### src/rtl/sim_run_monitor_if.sv
// Observation bundle between the processor under test and sim_run_monitor.
// master drives the observed streams, slave is the monitor that reports the verdict.
interface sim_run_monitor_if #(
    parameter int NUM_HARTS = 1,
    parameter int ADDR_W    = 32,
    parameter int CNT_W     = 32
);
    localparam int HART_W = (NUM_HARTS > 1) ? $clog2(NUM_HARTS) : 1;

    logic [NUM_HARTS-1:0][ADDR_W-1:0] pc_i;
    logic [NUM_HARTS-1:0]             pc_valid_i;
    logic                             mem_en_i;
    logic                             done_i;
    logic                             done_o;
    logic                             pass_o;
    logic [3:0]                       fail_code_o;
    logic [HART_W-1:0]                fail_hart_o;
    logic [CNT_W-1:0]                 cycle_count_o;
    logic [NUM_HARTS-1:0][CNT_W-1:0]  instr_count_o;

    modport master (
        output pc_i, pc_valid_i, mem_en_i, done_i,
        input  done_o, pass_o, fail_code_o, fail_hart_o, cycle_count_o, instr_count_o
    );

    modport slave (
        input  pc_i, pc_valid_i, mem_en_i, done_i,
        output done_o, pass_o, fail_code_o, fail_hart_o, cycle_count_o, instr_count_o
    );
endinterface

### src/rtl/sim_run_monitor.sv
// Run supervisor for N PC streams: bounded run window, alignment and stall checks,
// retired-instruction counts and a registered pass/fail verdict. Observes only.
module sim_run_monitor #(
    parameter int NUM_HARTS    = 1,
    parameter int ADDR_W       = 32,
    parameter int CNT_W        = 32,
    parameter int RUN_CYCLES   = 5000,
    parameter int MIN_CYCLES   = 200,
    parameter int STALL_LIMIT  = 64,
    parameter int ALIGN_MODE   = 0,
    parameter int ABORT_ON_ERR = 1
) (
    input logic              clk,
    input logic              reset,
    sim_run_monitor_if.slave bus
);
    localparam int               HART_W  = (NUM_HARTS > 1) ? $clog2(NUM_HARTS) : 1;
    localparam logic [CNT_W-1:0] CNT_MAX = '1;
    localparam logic [CNT_W-1:0] RUN_LIM = CNT_W'(RUN_CYCLES);
    localparam logic [CNT_W-1:0] MIN_LIM = CNT_W'(MIN_CYCLES);

    typedef enum logic [1:0] {IDLE, RUN, CHECK, DONE} state_t;

    state_t                          state;
    logic [CNT_W-1:0]                cycle_count;
    logic [CNT_W-1:0]                cyc_nxt;
    logic [3:0]                      fail_code;
    logic [3:0]                      final_code;
    logic [HART_W-1:0]               fail_hart;
    logic [HART_W-1:0]               first_hart;
    logic                            mem_seen;
    logic                            done_q;
    logic                            pass_q;
    logic                            run;
    logic                            err_any;
    logic                            exit_run;
    logic [NUM_HARTS-1:0]            misalign;
    logic [NUM_HARTS-1:0]            stall;
    logic [NUM_HARTS-1:0]            err_vec;
    logic [NUM_HARTS-1:0][CNT_W-1:0] instr_count;

    assign run = (state == RUN);

    for (genvar h = 0; h < NUM_HARTS; h++) begin : g_hart
        sim_run_monitor_hart #(
            .ADDR_W     (ADDR_W),
            .CNT_W      (CNT_W),
            .STALL_LIMIT(STALL_LIMIT),
            .ALIGN_MODE (ALIGN_MODE)
        ) u_hart (
            .clk        (clk),
            .reset      (reset),
            .run        (run),
            .pc         (bus.pc_i[h]),
            .pc_valid   (bus.pc_valid_i[h]),
            .misalign   (misalign[h]),
            .stall      (stall[h]),
            .instr_count(instr_count[h])
        );
    end

    assign err_vec    = misalign | stall;
    assign err_any    = |err_vec;
    assign cyc_nxt    = (cycle_count == CNT_MAX) ? cycle_count : cycle_count + 1'b1;
    // Window expiry is judged on the incremented value so the exiting cycle is counted.
    assign exit_run   = bus.done_i || (cyc_nxt >= RUN_LIM) || ((ABORT_ON_ERR != 0) && err_any);
    assign final_code = {~mem_seen, (cycle_count < MIN_LIM), fail_code[1:0]};

    always_comb begin
        first_hart = '0;
        for (int h = NUM_HARTS - 1; h >= 0; h--) begin
            if (err_vec[h]) first_hart = HART_W'(h);
        end
    end

    always_ff @(posedge clk) begin
        if (reset) begin
            state       <= IDLE;
            cycle_count <= '0;
            fail_code   <= '0;
            fail_hart   <= '0;
            mem_seen    <= 1'b0;
            done_q      <= 1'b0;
            pass_q      <= 1'b0;
        end else begin
            case (state)
                IDLE: state <= RUN;
                RUN: begin
                    cycle_count <= cyc_nxt;
                    mem_seen    <= mem_seen | bus.mem_en_i;
                    fail_code   <= fail_code | {2'b00, |stall, |misalign};
                    // Only the first erroring cycle names the hart.
                    if (err_any && (fail_code[1:0] == 2'b00)) fail_hart <= first_hart;
                    if (exit_run) state <= CHECK;
                end
                CHECK: begin
                    fail_code <= final_code;
                    pass_q    <= (final_code == 4'b0000);
                    done_q    <= 1'b1;
                    state     <= DONE;
                end
                default: state <= DONE;
            endcase
        end
    end

    assign bus.done_o        = done_q;
    assign bus.pass_o        = pass_q;
    assign bus.fail_code_o   = fail_code;
    assign bus.fail_hart_o   = fail_hart;
    assign bus.cycle_count_o = cycle_count;
    assign bus.instr_count_o = instr_count;
endmodule

// Per-hart checker: retired-instruction counter, alignment check and stall watchdog.
module sim_run_monitor_hart #(
    parameter int ADDR_W      = 32,
    parameter int CNT_W       = 32,
    parameter int STALL_LIMIT = 64,
    parameter int ALIGN_MODE  = 0
) (
    input  logic              clk,
    input  logic              reset,
    input  logic              run,
    input  logic [ADDR_W-1:0] pc,
    input  logic              pc_valid,
    output logic              misalign,
    output logic              stall,
    output logic [CNT_W-1:0]  instr_count
);
    localparam logic [CNT_W-1:0] CNT_MAX = '1;
    localparam logic [CNT_W-1:0] LIMIT   = CNT_W'(STALL_LIMIT);

    logic [ADDR_W-1:0] last_pc;
    logic              have_last;
    logic [CNT_W-1:0]  stall_cnt;
    logic [CNT_W-1:0]  stall_nxt;
    logic              sample;
    logic              same_pc;

    assign sample  = run && pc_valid;
    assign same_pc = have_last && (pc == last_pc);

    always_comb begin
        stall_nxt = stall_cnt;
        if (sample) begin
            if (!same_pc)                 stall_nxt = '0;
            else if (stall_cnt != CNT_MAX) stall_nxt = stall_cnt + 1'b1;
        end
    end

    assign misalign = sample && ((ALIGN_MODE != 0) ? pc[0] : (pc[1:0] != 2'b00));
    assign stall    = (STALL_LIMIT != 0) && sample && same_pc && (stall_nxt >= LIMIT);

    always_ff @(posedge clk) begin
        if (reset) begin
            last_pc     <= '0;
            have_last   <= 1'b0;
            stall_cnt   <= '0;
            instr_count <= '0;
        end else if (sample) begin
            last_pc   <= pc;
            have_last <= 1'b1;
            stall_cnt <= stall_nxt;
            if (instr_count != CNT_MAX) instr_count <= instr_count + 1'b1;
        end
    end
endmodule

### src/flat_wrapper.sv
// flat-port wrapper written by rule: the top's interface ports become plain ports
module sim_run_monitor_flat 
#(
    parameter int NUM_HARTS    = 1,
    parameter int ADDR_W       = 32,
    parameter int CNT_W        = 32,
    parameter int RUN_CYCLES   = 5000,
    parameter int MIN_CYCLES   = 200,
    parameter int STALL_LIMIT  = 64,
    parameter int ALIGN_MODE   = 0,
    parameter int ABORT_ON_ERR = 1
)
  (clk, reset, bus_pc_i, bus_pc_valid_i, bus_mem_en_i, bus_done_i, bus_done_o, bus_pass_o, bus_fail_code_o, bus_fail_hart_o, bus_cycle_count_o, bus_instr_count_o);
  sim_run_monitor_if #(.NUM_HARTS(NUM_HARTS), .ADDR_W(ADDR_W), .CNT_W(CNT_W)) bus_i ();
  input logic clk;
  input logic reset;
  input wire logic [$bits(bus_i.pc_i)-1:0] bus_pc_i;
  input wire logic [$bits(bus_i.pc_valid_i)-1:0] bus_pc_valid_i;
  input wire logic [$bits(bus_i.mem_en_i)-1:0] bus_mem_en_i;
  input wire logic [$bits(bus_i.done_i)-1:0] bus_done_i;
  output wire logic [$bits(bus_i.done_o)-1:0] bus_done_o;
  output wire logic [$bits(bus_i.pass_o)-1:0] bus_pass_o;
  output wire logic [$bits(bus_i.fail_code_o)-1:0] bus_fail_code_o;
  output wire logic [$bits(bus_i.fail_hart_o)-1:0] bus_fail_hart_o;
  output wire logic [$bits(bus_i.cycle_count_o)-1:0] bus_cycle_count_o;
  output wire logic [$bits(bus_i.instr_count_o)-1:0] bus_instr_count_o;
  assign bus_i.pc_i = bus_pc_i;
  assign bus_i.pc_valid_i = bus_pc_valid_i;
  assign bus_i.mem_en_i = bus_mem_en_i;
  assign bus_i.done_i = bus_done_i;
  assign bus_done_o = bus_i.done_o;
  assign bus_pass_o = bus_i.pass_o;
  assign bus_fail_code_o = bus_i.fail_code_o;
  assign bus_fail_hart_o = bus_i.fail_hart_o;
  assign bus_cycle_count_o = bus_i.cycle_count_o;
  assign bus_instr_count_o = bus_i.instr_count_o;
  sim_run_monitor #(.NUM_HARTS(NUM_HARTS), .ADDR_W(ADDR_W), .CNT_W(CNT_W), .RUN_CYCLES(RUN_CYCLES), .MIN_CYCLES(MIN_CYCLES), .STALL_LIMIT(STALL_LIMIT), .ALIGN_MODE(ALIGN_MODE), .ABORT_ON_ERR(ABORT_ON_ERR)) u_core (.clk(clk), .reset(reset), .bus(bus_i));
endmodule
### config.mk
export PLATFORM = ihp-sg13g2
export DESIGN_NAME = sim_run_monitor_flat
export DESIGN_NICKNAME = d
export VERILOG_FILES = /design/src/rtl/sim_run_monitor_if.sv /design/src/rtl/sim_run_monitor.sv /design/src/flat_wrapper.sv
export SDC_FILE = /design/constraint.sdc
export NUM_CORES = 1
export LEC_CHECK = 0
export BUFFER_PORTS_ARGS = -buffer_cell sg13g2_buf_2
export CAP_MARGIN = 20
export CELL_PAD_IN_SITES_DETAIL_PLACEMENT = 0
export CELL_PAD_IN_SITES_GLOBAL_PLACEMENT = 1
export CORE_ASPECT_RATIO = 1.4
export CORE_MARGIN = 24
export CORE_UTILIZATION = 46
export CTS_CLUSTER_SIZE = 7
export DETAILED_ROUTE_END_ITERATION = 16
export MAX_ROUTING_LAYER = Metal4
export PLACE_DENSITY_LB_ADDON = 0.2
export SLEW_MARGIN = 20
export SYNTH_ARGS = -nofsm -noshare
export SYNTH_HDL_FRONTEND = slang
export SYNTH_SLANG_ARGS = --single-unit
export TNS_END_PERCENT = 100
### constraint.sdc
create_clock -name clk -period 2.1 [get_ports clk]
set_input_delay 0 -clock clk [delete_from_list [all_inputs] [get_ports clk]]
set_output_delay 0 -clock clk [all_outputs]
set_load 0.01 [all_outputs]
# After elaboration in Yosys (flattened, before gate mapping)
# Cells that the tools add are included.
[op_classes] addsub=3 n_lt_le_gt_ge=3 eq_ne=7 muxes=7 bitwise=5 reduce_logical=13
[ops] op="32-bit two-way mux" n=4
[ops] op="32-bit by 1-bit adder with 32-bit output (second input constant)" n=3
[ops] op="32-bit inequality test (second input constant)" n=2
[ops] op="32-bit equality test" n=1
[ops] op="32-bit equality test (second input constant)" n=1
[ops] op="32-bit by 13-bit greater-or-equal comparator with 1-bit output (second input constant)" n=1
[ops] op="32-bit by 7-bit greater-or-equal comparator with 1-bit output (second input constant)" n=1
[ops] op="32-bit by 8-bit < comparator with 1-bit output (second input constant)" n=1
[ops] op="4-bit case mux with 2 select lines" n=1
[ops] op="1-bit logical AND" n=5
[ops] op="4-bit logical NOT" n=1
[ops] op="4-bit by 2-bit bitwise OR with 4-bit output" n=1
[ops] op="2-bit case mux with 2 select lines" n=1
[ops] op="2-bit AND reduction" n=2
[ops] op="2-bit nonzero test" n=2
[ops] op="2-bit by 1-bit equality test with 1-bit output (second input constant)" n=1
[ops] op="2-bit equality test (second input constant)" n=1
[ops] op="2-bit logical NOT" n=1
[ops] op="1-bit logical OR" n=2
[ops] op="2-bit two-way mux" n=1
[ops] op="2-bit by 1-bit inequality test with 1-bit output (second input constant)" n=1
[ops] op="1-bit inverter" n=2
[ops] op="1-bit bitwise OR" n=2
[totals] ff_bits=138 input_bits=37 output_inout_bits=71 word_cells=49

# Longest topological paths before layout
# Gate-level depths: netlist of run 1.
[logic_depth] depth_word=10 ltp_mapped=13 depth_no_buf=9

# By module
# Synthesis of run 1 repeated with hierarchy kept, for this count alone.
[unflattened] hier_cells=977 hier_area_um2=14707.1
[modules_own_cells] module="sim_run_monitor_hart" n_inst=1 cells_per_inst=721 area_each_um2=10642.9
[modules_own_cells] module="sim_run_monitor" n_inst=1 cells_per_inst=256 area_each_um2=4064.3

# Least setup slack after synthesis of run 1
# No wires, ideal clock.
[synth_timing] kind="reg-to-reg" from="reg u_core.g_hart[0].u_hart.stall_cnt[7]" to="reg u_core.state[0]" setup_time_ps=139 t_arrival_ps=1717 required_ps=1961 setup_slack_ps=244 path_stages_with_launch=13 path_buffers=3 synth_period_minus_slack_ps=1856 cell_sequence="dfrbpq_1 > buf_8 > nand4_1 > buf_4 > nor4_2 > and3_2 > and2_1 > buf_4 > nand4_1 > a221oi_1 > nand4_1 > or2_1 > a221oi_1"
[synth_via] elab_chain_len=9 elab_cells_between_ends=10 classes_between="add/sub (1); order compare (1); eq/ne (2); mux (3); bitwise (1); reduce/logical (2)"
[synth_lines] item="start, declared" line="sim_run_monitor.sv:136" text="logic [CNT_W-1:0] stall_cnt;"
[synth_lines] item="start signal, assigned" line="sim_run_monitor.sv:164" text="stall_cnt <= stall_nxt;"
[synth_lines] item="32-bit by 1-bit adder with 32-bit output or 32-bit inequality test (tied branches)" line="sim_run_monitor.sv:148" text="else if (stall_cnt != CNT_MAX) stall_nxt = stall_cnt + 1'b1;"
[synth_lines] item="32-bit two-way mux" line="sim_run_monitor.sv:148"
[synth_lines] item="32-bit two-way mux" line="sim_run_monitor.sv:147" text="if (!same_pc) stall_nxt = '0;"
[synth_lines] item="32-bit two-way mux *" line="sim_run_monitor.sv:146" text="if (sample) begin"
[synth_lines] item="32-bit by 7-bit greater-or-equal comparator with 1-bit output *" line="sim_run_monitor.sv:153" text="assign stall = (STALL_LIMIT != 0) && sample && same_pc && (stall_nxt >= LIMIT);"
[synth_lines] item="1-bit logical AND *" line="sim_run_monitor.sv:153"
[synth_lines] item="1-bit bitwise OR *" line="sim_run_monitor.sv:62" text="assign err_vec = misalign | stall;"
[synth_lines] item="1-bit logical OR *" line="sim_run_monitor.sv:66" text="assign exit_run = bus.done_i || (cyc_nxt >= RUN_LIM) || ((ABORT_ON_ERR != 0) && err_any);"
[synth_lines] item="2-bit by 1-bit inequality test with 1-bit output (no line) *"
[synth_lines] item="end signal, assigned" line="sim_run_monitor.sv:78" text="state <= IDLE;"
[synth_lines] item="end signal, assigned" line="sim_run_monitor.sv:87" text="IDLE: state <= RUN;"
[synth_lines] item="end signal, assigned" line="sim_run_monitor.sv:94" text="if (exit_run) state <= CHECK;"
[synth_lines] item="end, declared" line="sim_run_monitor.sv:24" text="state_t state;"
# Every way passes the cells marked *; elsewhere a longest branch is shown, timed or not.
# A chain may end at the register's enable or synchronous reset.

# Worst setup path after layout of run 1
[layout_timing] from="reg u_core.g_hart[0].u_hart.stall_cnt[5]" to="reg u_core.state[0]"
# The elaborated chain is that of the path after synthesis.

==> results of run 1 <==
==> metal layers <==
metal | routed length [um] | up-vias | global-route usage
Metal5 | 0 | - | -
Metal4 | 1100 | 0 | 0.00175
Metal3 | 12400 | 158 | 0.118
Metal2 | 17300 | 3359 | 0.217
Metal1 | - | 3884 | -
==> where the power goes <==
part | internal [uW] | switching [uW]
Combinational | 132 | 184
Clock | 2270 | 980
Sequential | 3630 | 23.4
==> layout make-up <==
type	instances	area (um^2)
clock inverters	10	54.4
fillers	1657	12100
clock buffers	49	1500
tie cells	139	1010
inverters	20	109
flip-flops and latches	138	6770
multi-input cells	700	6800
repair buffers	228	2170
==> timing repair <==
| action | in CTS | in global routing |
|---|---|---|
| gates resized for setup | 0 | 5 |
| endpoints found under the setup margin | 0 | 9 |
| hold endpoints to repair | 42 | 0 |
| setup buffers | 0 | 6 |
| hold buffers | 34 | 0 |
==> worst max-delay path, stage by stage (launching register included) <==
cell and delay (ps):
dfrbpq_1 230, nand4_1 140, buf_2 130, nor4_2 190, buf_1 120, buf_1 80
nand4_1 200, o21ai_1 80, nand3_1 110, nor4_1 170, nand4_1 180, or2_1 150
a221oi_1 140
==> worst max-delay path by stage <==
stage,startpoint,end,slack (ps),cells past startpoint
after floorplan,u_core.g_hart[0].u_hart.stall_cnt[7],u_core.state[0],240,12
after global placement,u_core.g_hart[0].u_hart.stall_cnt[5],u_core.state[0],110,10
final,u_core.g_hart[0].u_hart.stall_cnt[5],u_core.state[0],50,12
after global routing,u_core.g_hart[0].u_hart.stall_cnt[5],u_core.state[0],-120,12
after detailed placement,u_core.g_hart[0].u_hart.stall_cnt[5],u_core.state[0],50,10
after CTS,u_core.g_hart[0].u_hart.stall_cnt[5],u_core.state[0],30,10
==> Yosys cell counts (all sizes together) (6+ instances only) <==
master / count / area, um^2
a21oi: 95 / 862
inv: 20 / 109
dfrbpq: 138 / 6760
nand2b: 18 / 163
o21ai: 53 / 481
a22oi: 13 / 141
and4: 15 / 218
and2: 35 / 318
nand2: 113 / 824
nor2: 92 / 671
a21o: 7 / 88.9
nor2b: 19 / 176
xnor2: 37 / 537
nor4: 26 / 316
nand4: 33 / 359
nand3: 36 / 327
xor2: 32 / 464
a221oi: 6 / 87.1
and3: 12 / 152
buf: 85 / 738
nor3: 40 / 377
==> cell families after synthesis <==
group | Yosys count | share of synthesized area
other | 2 | 0.00101
AND/OR/NAND/NOR | 456 | 0.285
AO/OA/AOI/OAI | 174 | 0.115
XOR/XNOR | 69 | 0.0695
flip-flops | 138 | 0.469
multiplexers | 1 | 0.00126
buffers and inverters | 105 | 0.0588
==> registers in the layout, indices dropped and copies added (netlist names) <==
name	count
u_core.state	2
u_core.g_hart.u_hart.last_pc	32
u_core.g_hart.u_hart.have_last	1
u_core.bus.cycle_count_o	32
u_core.bus.pass_o	1
u_core.bus.done_o	1
u_core.bus.fail_code_o	4
u_core.g_hart.u_hart.stall_cnt	32
u_core.g_hart.u_hart.instr_count	32
u_core.mem_seen	1
==> metrics by stage <==
| stage | cell area (um^2) | setup TNS, ps |
|---|---|---|
| floorplan | 15400 | 0 |
| global placement | 16200 | 0 |
| detailed placement | 16200 | 0 |
| CTS | 18300 | 0 |
| global route | 18400 | -258 |
| finish | 18400 | 0 |
==> flow_results.org, run 1 <==
** Outcome
- The flow ran to the end, but the final reports show violations.
- The checks that failed: fanout limit.

** Power
- Power spread over the standard cell area amounts to just under 400 mW/mm^2.
- Post-layout total power :: 7220 uW
- Leakage :: ~0.85 uW
- Worst VDD drop :: 5.51 mV

** STA
- Clock skew on the completed layout was measured at 6.66 ps.
- The max-slew violation count came to 0.
- The number of max-fanout violations in the final report is 1.
- Minimum period implied by the final worst setup slack :: 2050 ps
- The worst pin sits at a relative slew slack of 0.868.
- Unrepaired setup endpoints after global routing :: true
- Highest clock rate :: 489 MHz
- Actual transition at the worst max-transition pin :: around 330 ps
- Number of hold-slack violations in the final timing report :: 0
- Hold Slack :: ~84 ps
- Setup violations remaining at the end of the flow were counted as 0.
- Final worst slack :: 54.1 ps
- Tcrit/Tclk final :: 0.974

** Worst setup path
- The worst setup path is captured at a flop.
- Startpoint of the worst register-to-register path :: u_core.g_hart[0].u_hart.stall_cnt[5]
- By startpoint and endpoint, the worst setup path is classified as flop to flop.
- Largest fanout on the critical path :: 5
- For the worst flop-to-flop path, the logic depth is 12.
- STA puts the critical path data required time at 2330 ps.
- R2r setup slk :: 50 ps
- Reg-to-reg critical path endpoint :: u_core.state[0]
- STA classifies the critical path startpoint as a flop.
- Arrival time at the worst endpoint :: 2270 ps

** Floorplanning
- Tap Count :: 0
- Overall die height :: 257 um
- Core region area :: 0.0305 mm^2
- Row generation in the floorplan step produced 54 rows.
- The die covers 0.0509 mm^2.
- Die W :: approximately 200 um
- around 110 I/O pins were placed.
- The initial utilization of the core area, before any placement, comes to 0.473.

** CTS
- Clock tree synthesis found a total of 138 sinks.
- Buffers inserted during clock tree synthesis total 49.
- Number of H-tree levels :: 5
- TritonCTS built the clock tree.
- Clock root cell :: buf_8
- After clock tree synthesis, the clock-pin slew on the worst setup and hold paths is 20 ps.
- At the later pin of the worst-skew pair, clock insertion delay measures roughly 370 ps.
- Deepest clock path buffer count :: 3

** Drt
- Using the TritonRoute via totals, the vias-per-cell ratio works out to 5.76.
- DRT Wirelength :: 30.8 mm
- The first detailed-routing pass took 4 iterations.
- Antenna violation net count after detailed routing :: 0
- Number of DRC violations after detailed routing :: 0
- DR WL/cell :: approximately 24 um
- 1st-iter DRT viols :: 393
- Total number of vias :: 7401

** Global routing
- The first global-routing pass estimated 48.1 mm of wire.
- Pin count of the biggest net entering global routing :: 17
- Number of antenna violations at the first check in global routing :: 0
- Grt total ovfl :: 0
- Global routing usage summed across all routing layers :: 0.113
- The via count of the first global-routing pass was approximately 7500.

** Worst hold path
- Along the worst hold path, the cell count comes to 7.
- For hold timing, the worst endpoint is u_core.state[0].
- Type of the most critical hold path :: input port to flop
- Startpoint of the tightest hold check path :: bus_done_i

** Yosys
- The cell area that synthesis handed to floorplanning was roughly 0.014 mm^2.
- Sequential fraction of the synthesis area :: 0.469
- Number of distinct library cell variants in the gate-level netlist after synthesis :: 37
- Primary FF master, synth :: dfrbpq_1
- After synthesis, the mean cell area works out to around 15 um^2.
- Flops & latches, synth :: around 140
- Cells after Synth :: 945
- For this run, the number of Yosys warnings is 1.

** Finish
- Leaving out fill and tap cells, the most frequent cells in the layout are 138 x tiehi, 135 x dfrbpq_1, 112 x nand2_1.
- The library cell used most frequently in the layout, excluding fill and tap cells, is tiehi.
- In the final design database the tool counted approximately 1300 nets.
- In the final layout, the share of cells above drive strength 1 is 0.136.
- Inserted Diodes :: 0
- Final instance count without filler cells :: 1284
- Synth-to-layout area growth :: 27.8%
- For this run, the share of the core covered by cells in the final layout is 0.604.

** Job
- Max-cap violations in this run came to 0.

** Placed design
- The congestion estimate from routability-driven global placement came to 0.646.
- Prior to clock tree synthesis, the placed netlist has a worst setup slack of 54.1 ps.
- Counting tap cells, the placed design contains a total of 1185 instances.
- Input and output buffers added on the ports amount to 106.
- Detailed placement finished with a half-perimeter wire length of 23.6 mm.
(Power assumes the default switching activity.)
==> run 2: changes to the inputs <==
==> constraint.sdc (replaced) <==
create_clock -name clk -period 2.1 [get_ports clk]
set_input_delay 0.21 -clock clk [delete_from_list [all_inputs] [get_ports clk]]
set_output_delay 0.21 -clock clk [all_outputs]
set_load 0.01 [all_outputs]
==> run 2 against run 1 <==
Compared with the run above:
- the flow still finishes with violations (fanout limit)
- final cell count shrank 2.3%
- via count shrank 1.5%
- worst hold slack lost 67 ps
- clock power is essentially flat
- worst setup slack gained 71 ps
- flip-flop and latch count is the same
- core utilization shrank 1.6 points
- clock-buffer cell count is the same
- register-to-register slack gained 70 ps
- non-clock buffer count shrank 29
- sequential power is essentially flat
- wire length shrank 0.68%
- largest power group unchanged
- highest routed layer unchanged
==> flow_results.org, run 2 (same netlist as run 1, synthesis figures left out) <==
** Drt
- Drt pass-1 iters :: 4 (unchanged)
- Total number of vias :: 7288 (-1.5%)
- The per-cell routed wire length is 24.4 um (+1.6%).
- The final routed wirelength across all metal layers is 30.6 mm (-0.68%).
- Post-DR vias/cell :: 5.81 (+0.75%)
- Antenna violation net count after detailed routing :: 0 (unchanged)
- 1st-iter DRT viols :: 443 (+13%)
- The final routed DRC violation total was 0 (unchanged).

** Worst hold path
- Type of the most critical hold path :: input port to flop
- The path with the worst hold slack has its endpoint at u_core.g_hart[0].u_hart.stall_cnt[11].
- Startpoint of the tightest hold check path :: reset
- The hold path depth came to 2 (-5).

** Worst setup path
- Worst r2r path cells :: 11 (-1)
- The slack of the worst reg-to-reg path is 120 ps (+70 ps).
- Startpoint of the worst register-to-register path :: u_core.g_hart[0].u_hart.stall_cnt[5]
- Critical path capture point type :: flop
- The arrival time of the worst setup path is 2200 ps (-70 ps).
- The worst endpoint required time is 2330 ps (about the same).
- Reg-to-reg critical path endpoint :: u_core.state[0]
- The largest fanout on the critical path is 7 (+2).
- STA classifies the critical path startpoint as a flop.
- The critical path is of the flop to flop type.

** Floorplanning
- Die footprint :: 0.0509 mm^2 (unchanged)
- The I/O pin count was 108 (unchanged).
- Core region area :: 0.0305 mm^2 (unchanged)
- Initial core utilization :: 0.473 (unchanged)
- The total number of tap cells was 0 (unchanged).
- Die W :: 198 um (unchanged)
- The row count was 54 (unchanged).
- The height of the chip is 257 um (unchanged).

** STA
- Number of failing setup endpoints in the final timing report :: 0 (unchanged)
- The top achievable clock speed was 506 MHz (+3.6%).
- The final critical delay including setup and external delays came to 1980 ps (-70.7 ps).
- The max-slew violation count was 0 (unchanged).
- Actual transition at the worst max-transition pin :: 331 ps (-0.710 ps)
- The maximum clock skew at final layout is 6.60 ps (-0.0578 ps).
- The number of max-fanout violations in the final report was 1 (unchanged).
- The part of the cycle the worst path needs is 0.941 (-0.0336).
- Rel. slew slack :: 0.868 (about the same)
- The post-route setup TNS came to 0 ps (unchanged).
- Number of hold-slack violations in the final timing report :: 0 (unchanged)
- The smallest hold slack came to 16.7 ps (-66.9 ps).

** Job
- Count of max-cap constraint violations :: 0 (unchanged)

** Finish
- The end-of-flow core utilization came to 0.588 (-0.0161).
- The final instance count without filler cells was 1255 (-2.3%).
- The diode insertion count for antenna repair is 0 (unchanged).
- Nets@finish :: 1284 (-2.2%)
- Layout cell share with drive strength beyond 1 :: 0.137 (+0.00154)
- Leaving out fill and tap cells, the most frequent cells in the layout are 138 x dfrbpq_1, 138 x tiehi, 112 x nand2_1.
- From synthesis to final layout, the design area changed by 24.4%.

** CTS
- The clock transition time at the flip-flop clock pins of the worst setup and hold paths came to 30 ps (about the same).
- The depth of the CTS H-tree is 5 (unchanged).
- Clk Latency, worst-skew pair :: 370 ps (about the same)
- TritonCTS buffer count :: 49 (unchanged)
- The total clock sinks came to 138 (unchanged).
- Deepest clock path buffer count :: 3 (unchanged)
- CTS tree :: done
- Clock root cell :: buf_8

** Global routing
- The global-route wire length before repair came to 48.3 mm (+0.33%).
- Grt total ovfl :: 0 (unchanged)
- The maximum number of pins on one net before global-route repair was 17 (unchanged).
- The via count of the first global-routing pass is 7347 (-2.2%).
- The initial antenna violation count is 0 (unchanged).
- Global routing usage summed across all routing layers :: 0.113 (+0.000372)

** Power
- Leakage :: 0.868 uW (+2.0%)
- The power per cell area came to 401 mW/mm^2 (+2.2%).
- The peak supply drop came to 12.9 mV (+130%).

** Outcome
- The final reports fail on fanout limit.
- The run finished, with violations left.

** Placed design
- I/O Buffers :: 106 (unchanged)
- Cells after DPL :: 1189 (+0.34%)
- The post-DP HPWL is 23.7 mm (+0.43%).
- Placer's final routability congestion estimate :: 0.662 (+2.5%)
-- run 2: cell types whose count changed in the layout (fill, tap and decap cells not counted), sizes merged --
cell,delta
dlygate4sd3,-31
buf,+2
-- run 2: worst max-delay path by stage --
| stage | from | slack [ps] | end |
|---|---|---|---|
| after floorplan | u_core.g_hart[0].u_hart.stall_cnt[7] | 240 | u_core.state[0] |
| after detailed placement | u_core.g_hart[0].u_hart.stall_cnt[5] | 140 | u_core.state[0] |
| after global placement | u_core.g_hart[0].u_hart.stall_cnt[17] | 180 | u_core.state[0] |
| final | u_core.g_hart[0].u_hart.stall_cnt[5] | 120 | u_core.state[0] |
| after CTS | u_core.g_hart[0].u_hart.stall_cnt[5] | 110 | u_core.state[0] |
| after global routing | u_core.g_hart[0].u_hart.stall_cnt[5] | -0.9 | u_core.state[0] |
-- run 2: layer usage --
layer | up-vias | GRT usage | routed length, um
Metal5 | - | - | 0
Metal4 | 0 | 0.000525 | 842
Metal1 | 3828 | - | -
Metal2 | 3314 | 0.217 | 17100
Metal3 | 146 | 0.120 | 12700
-- run 2: power by group --
group          switching (uW)  internal, uW
registers                23.4          3630
logic                     180          99.7
clock network             981          2270
total                    1180          6000
-- run 2: worst max-delay path: stages, from the launching register on --
cell	delay [ps]
dfrbpq_1	220
nand4_1	120
buf_2	110
nor4_2	130
buf_2	150
and4_1	220
and4_1	210
o21ai_1	80
nor4_1	110
nand4_1	210
or2_1	150
a221oi_1	130
-- run 2: layout make-up --
type                    instances  area (um^2)
inverters                      20          109
repair buffers                199         1690
fillers                      1702        12500
clock inverters                10         54.4
multi-input cells             700         6800
flip-flops and latches        138         6760
clock buffers                  49         1500
tie cells                     139         1010
-- run 2: timing repair --
item                                    CTS  global route
hold buffers                              3             0
setup buffers                             0             4
hold endpoints to repair                  3             0
gates resized for setup                   0             1
endpoints found under the setup margin    0             2
-- run 2: stage by stage --
| stage | setup slack, ps | total power [uW] | cell area, um^2 |
|---|---|---|---|
| 2_1_floorplan | 244 | 3840 | 15400 |
| 4_1_cts | 114 | 7220 | 17900 |
| 6_report | 125 | 7180 | 17900 |
| 3_5_place_dp | 136 | 3950 | 16300 |
| 5_1_grt | -0.869 | 7390 | 17900 |
| 3_3_place_gp | 176 | 3950 | 16300 |
==> run 3: changes to the inputs <==
--- a/config.mk
+++ b/config.mk
@@ -17,4 +17,5 @@
 export MAX_ROUTING_LAYER = Metal4
 export PLACE_DENSITY_LB_ADDON = 0.2
+export SETUP_SLACK_MARGIN = 0.3
 export SLEW_MARGIN = 20
 export SYNTH_ARGS = -nofsm -noshare
==> constraint.sdc (replaced) <==
create_clock -name clk -period 2.1 [get_ports clk]
set_input_delay 0 -clock clk [delete_from_list [all_inputs] [get_ports clk]]
set_output_delay 0 -clock clk [all_outputs]
set_load 0.01 [all_outputs]
==> run 3 against run 2 <==
Compared with the run above:
- the run still ends with fanout limit unresolved
- clock skew barely moved
- worst hold slack improved by 59 ps
- sequential power barely moved
- non-clock buffer count rose by 78
- global-route usage rose by 0.27 points
==> flow_results.org, run 3 (same netlist as run 1, synthesis figures left out) <==
** Outcome
- Status :: complete, but fails checks
- The checks that failed: fanout limit.

** Floorplanning
- Overall die height :: 257 um (unchanged)
- The total number of tap cells was 0 (unchanged).
- Initial core utilization :: 0.473 (unchanged)
- Number of placement rows :: 54 (unchanged)
- The total die area is 0.0509 mm^2 (unchanged).
- Core region area :: 0.0305 mm^2 (unchanged)
- I/O pin cnt :: 108 (unchanged)
- The horizontal die dimension was 198 um (unchanged).

** Worst hold path
- Type of the most critical hold path :: input port to flop

** Drt
- Total number of vias :: 7591 (+4.2%)
- The per-cell routed wire length came to 23.7 um (-2.9%).
- Drt pass-1 iters :: 4 (unchanged)
- Post-DR vias/cell :: 5.69 (-1.9%)
- The post-route antenna net violation count came to 0 (unchanged).
- Number of DRC violations after detailed routing :: 0 (unchanged)
- DRT Wirelength :: 31.6 mm (+3.1%)
- The number of violations reported at the end of detailed-routing iteration 0 was 435 (-1.8%).

** Power
- The internal power summed over all cells was 6030 uW (+0.60%).
- The proportion of power drawn by flip-flops and latches was 0.506 (-0.002).
- The clock network fraction of design power is 0.450 (-0.003).
- Share of power burned in combinational logic :: 0.044 (+0.005)
- Power per cell area :: 380 mW/mm^2 (-5.1%)
- Net switching power of the design :: 1190 uW (+0.16%)
- The peak supply drop came to 6.68 mV (-48%).
- Leakage :: 0.816 uW (-5.9%)
- Switching power as a share of total power :: 0.164 (-0.000602)

** STA
- The number of max-fanout violations in the final report is 1 (unchanged).
- The count of endpoints failing setup in the final report came to 0 (unchanged).
- The top achievable clock speed is 529 MHz (+4.5%).
- The part of the cycle the worst path needs was 0.900 (-0.0406).
- Minimum period implied by the final worst setup slack :: 1890 ps (-85.3 ps)
- Setup repair after global routing could not meet its margin everywhere.
- The post-route setup TNS came to 0 ps (unchanged).
- The max-slew violation count came to 0 (unchanged).
- Number of hold-slack violations in the final timing report :: 0 (unchanged)
- Rel. slew slack :: 0.866 (-0.00215)
- Clock skew :: 6.30 ps (-0.299 ps)
- The slew at the pin closest to its max-slew limit came to 336 ps (+5.40 ps).

** Finish
- Highest-count cells in the layout ignoring fill and taps :: 138 x tiehi, 127 x dfrbpq_1, 124 x buf_2
- The area growth from synthesis to layout is 31.7%.
- The post-route cell area came to 0.0190 mm^2 (+5.9%).
- Nets@finish :: 1362 (+6.1%)
- Inserted Diodes :: 0 (unchanged)
- The ratio of cells with drive above 1 in the final layout was 0.163 (+0.0257).
- Most frequent standard cell in the layout excluding fill and tap cells :: tiehi

** Worst setup path
- Largest fanout on the critical path :: 7 (unchanged)
- Worst path required time :: 2340 ps (about the same)
- Worst setup path class :: flop to flop
- STA classifies the critical path startpoint as a flop.
- The worst setup path is captured at a flop.
- Arrival time at the worst endpoint :: 2130 ps (-70 ps)

** CTS
- TritonCTS buffer count :: 49 (unchanged)
- The total clock sinks is 138 (unchanged).
- CTS tree :: done
- Clk Latency, worst-skew pair :: 370 ps (about the same)
- Clock root cell :: buf_8
- The clock transition time at the flip-flop clock pins of the worst setup and hold paths was 30 ps (about the same).
- The depth of the CTS H-tree was 5 (unchanged).
- The number of buffers between clock root and the deepest sink was 3 (unchanged).

** Global routing
- Global-route wire length before repair :: 49.3 mm (+2.1%)
- Grt total ovfl :: 0 (unchanged)
- The initial antenna violation count came to 0 (unchanged).
- Global routing usage summed across all routing layers :: 0.116 (+0.00271)
- The via count of the first global-routing pass is 7507 (+2.2%).
- Pin count of the biggest net entering global routing :: 17 (unchanged)

** Placed design
- The post-placement cell area is 0.0163 mm^2 (+0.13%).
- I/O Buffers :: 106 (unchanged)
- The routability-driven placement congestion ratio was 0.669 (+0.97%).
- The post-DP HPWL came to 23.9 mm (+0.48%).

** Job
- Count of max-cap constraint violations :: 0 (unchanged)
[run 3: changes by cell type in the layout (fill, tap and decap cells not counted), sizes merged]
cell,delta
dlygate4sd3,+31
buf,+47
[run 3: layout make-up]
class,instances,area [um^2]
Fill cell,1646,11500
Multi-Input combinational cell,700,6900
Sequential cell,138,6780
Timing Repair Buffer,277,2630
Clock buffer,49,1500
Tie cell,139,1010
Inverter,20,109
Clock inverter,10,54.4
[run 3: metal layers]
| layer | track usage | vias up | wire length (um) |
|---|---|---|---|
| Metal1 | - | 3983 | - |
| Metal2 | 0.224 | 3401 | 17700 |
| Metal3 | 0.120 | 207 | 12600 |
| Metal4 | 0.00184 | 0 | 1280 |
| Metal5 | - | - | 0 |
[run 3: stage by stage]
step                hold WS, ps   util  std cells  power (uW)  setup slack [ps]
finish                     75.4  0.623       1333        7220               210
floorplan                   106      -       1082        3840               307
CTS                        64.1  0.612       1307        7250               254
detailed placement          189  0.535       1192        3950               184
global placement            184  0.535       1192        3950               186
global route               76.8  0.623       1333        7430               107
[run 3: power groups by stage]
stage / Combinational [uW] / Clock, uW / Sequential (uW)
detailed placement: 275 / 0 / 3680
global route: 359 / 3420 / 3650
floorplan: 170 / 0 / 3670
CTS: 317 / 3290 / 3650
finish: 321 / 3250 / 3650
global placement: 275 / 0 / 3680
[run 3: worst paths after layout]
kind / from / to / slack, ps / cells after the start
max reg2reg: u_core.g_hart[0].u_hart.stall_cnt[1] / u_core.g_hart[0].u_hart.stall_cnt[23] / 210 / 18
max: u_core.g_hart[0].u_hart.stall_cnt[1] / u_core.g_hart[0].u_hart.stall_cnt[23] / 210 / 18
min reg2reg: u_core.g_hart[0].u_hart.have_last / u_core.g_hart[0].u_hart.have_last / 290 / 2
min: bus_done_i / u_core.state[0] / 80 / 7
[run 3: what timing repair did]
action / in CTS / in global routing
gates resized for setup: 18 / 30
pin swaps: 25 / 22
setup buffers: 22 / 26
endpoints found under the hold margin: 46 / 0
hold buffers: 34 / 0
endpoints found under the setup margin: 22 / 47
[run 3: critical path, stage by stage, from the launching register on]
cell      delay [ps]
dfrbpq_2         200
nand3_1           90
buf_4            100
nor4_2           160
buf_8            120
nand4_1          180
buf_1            120
buf_1             80
buf_2             80
buf_1             60
buf_1             70
buf_1             70
buf_1             60
buf_1             60
buf_1             60
buf_1             70
buf_1             70
a21oi_2           70
nor3_2            40
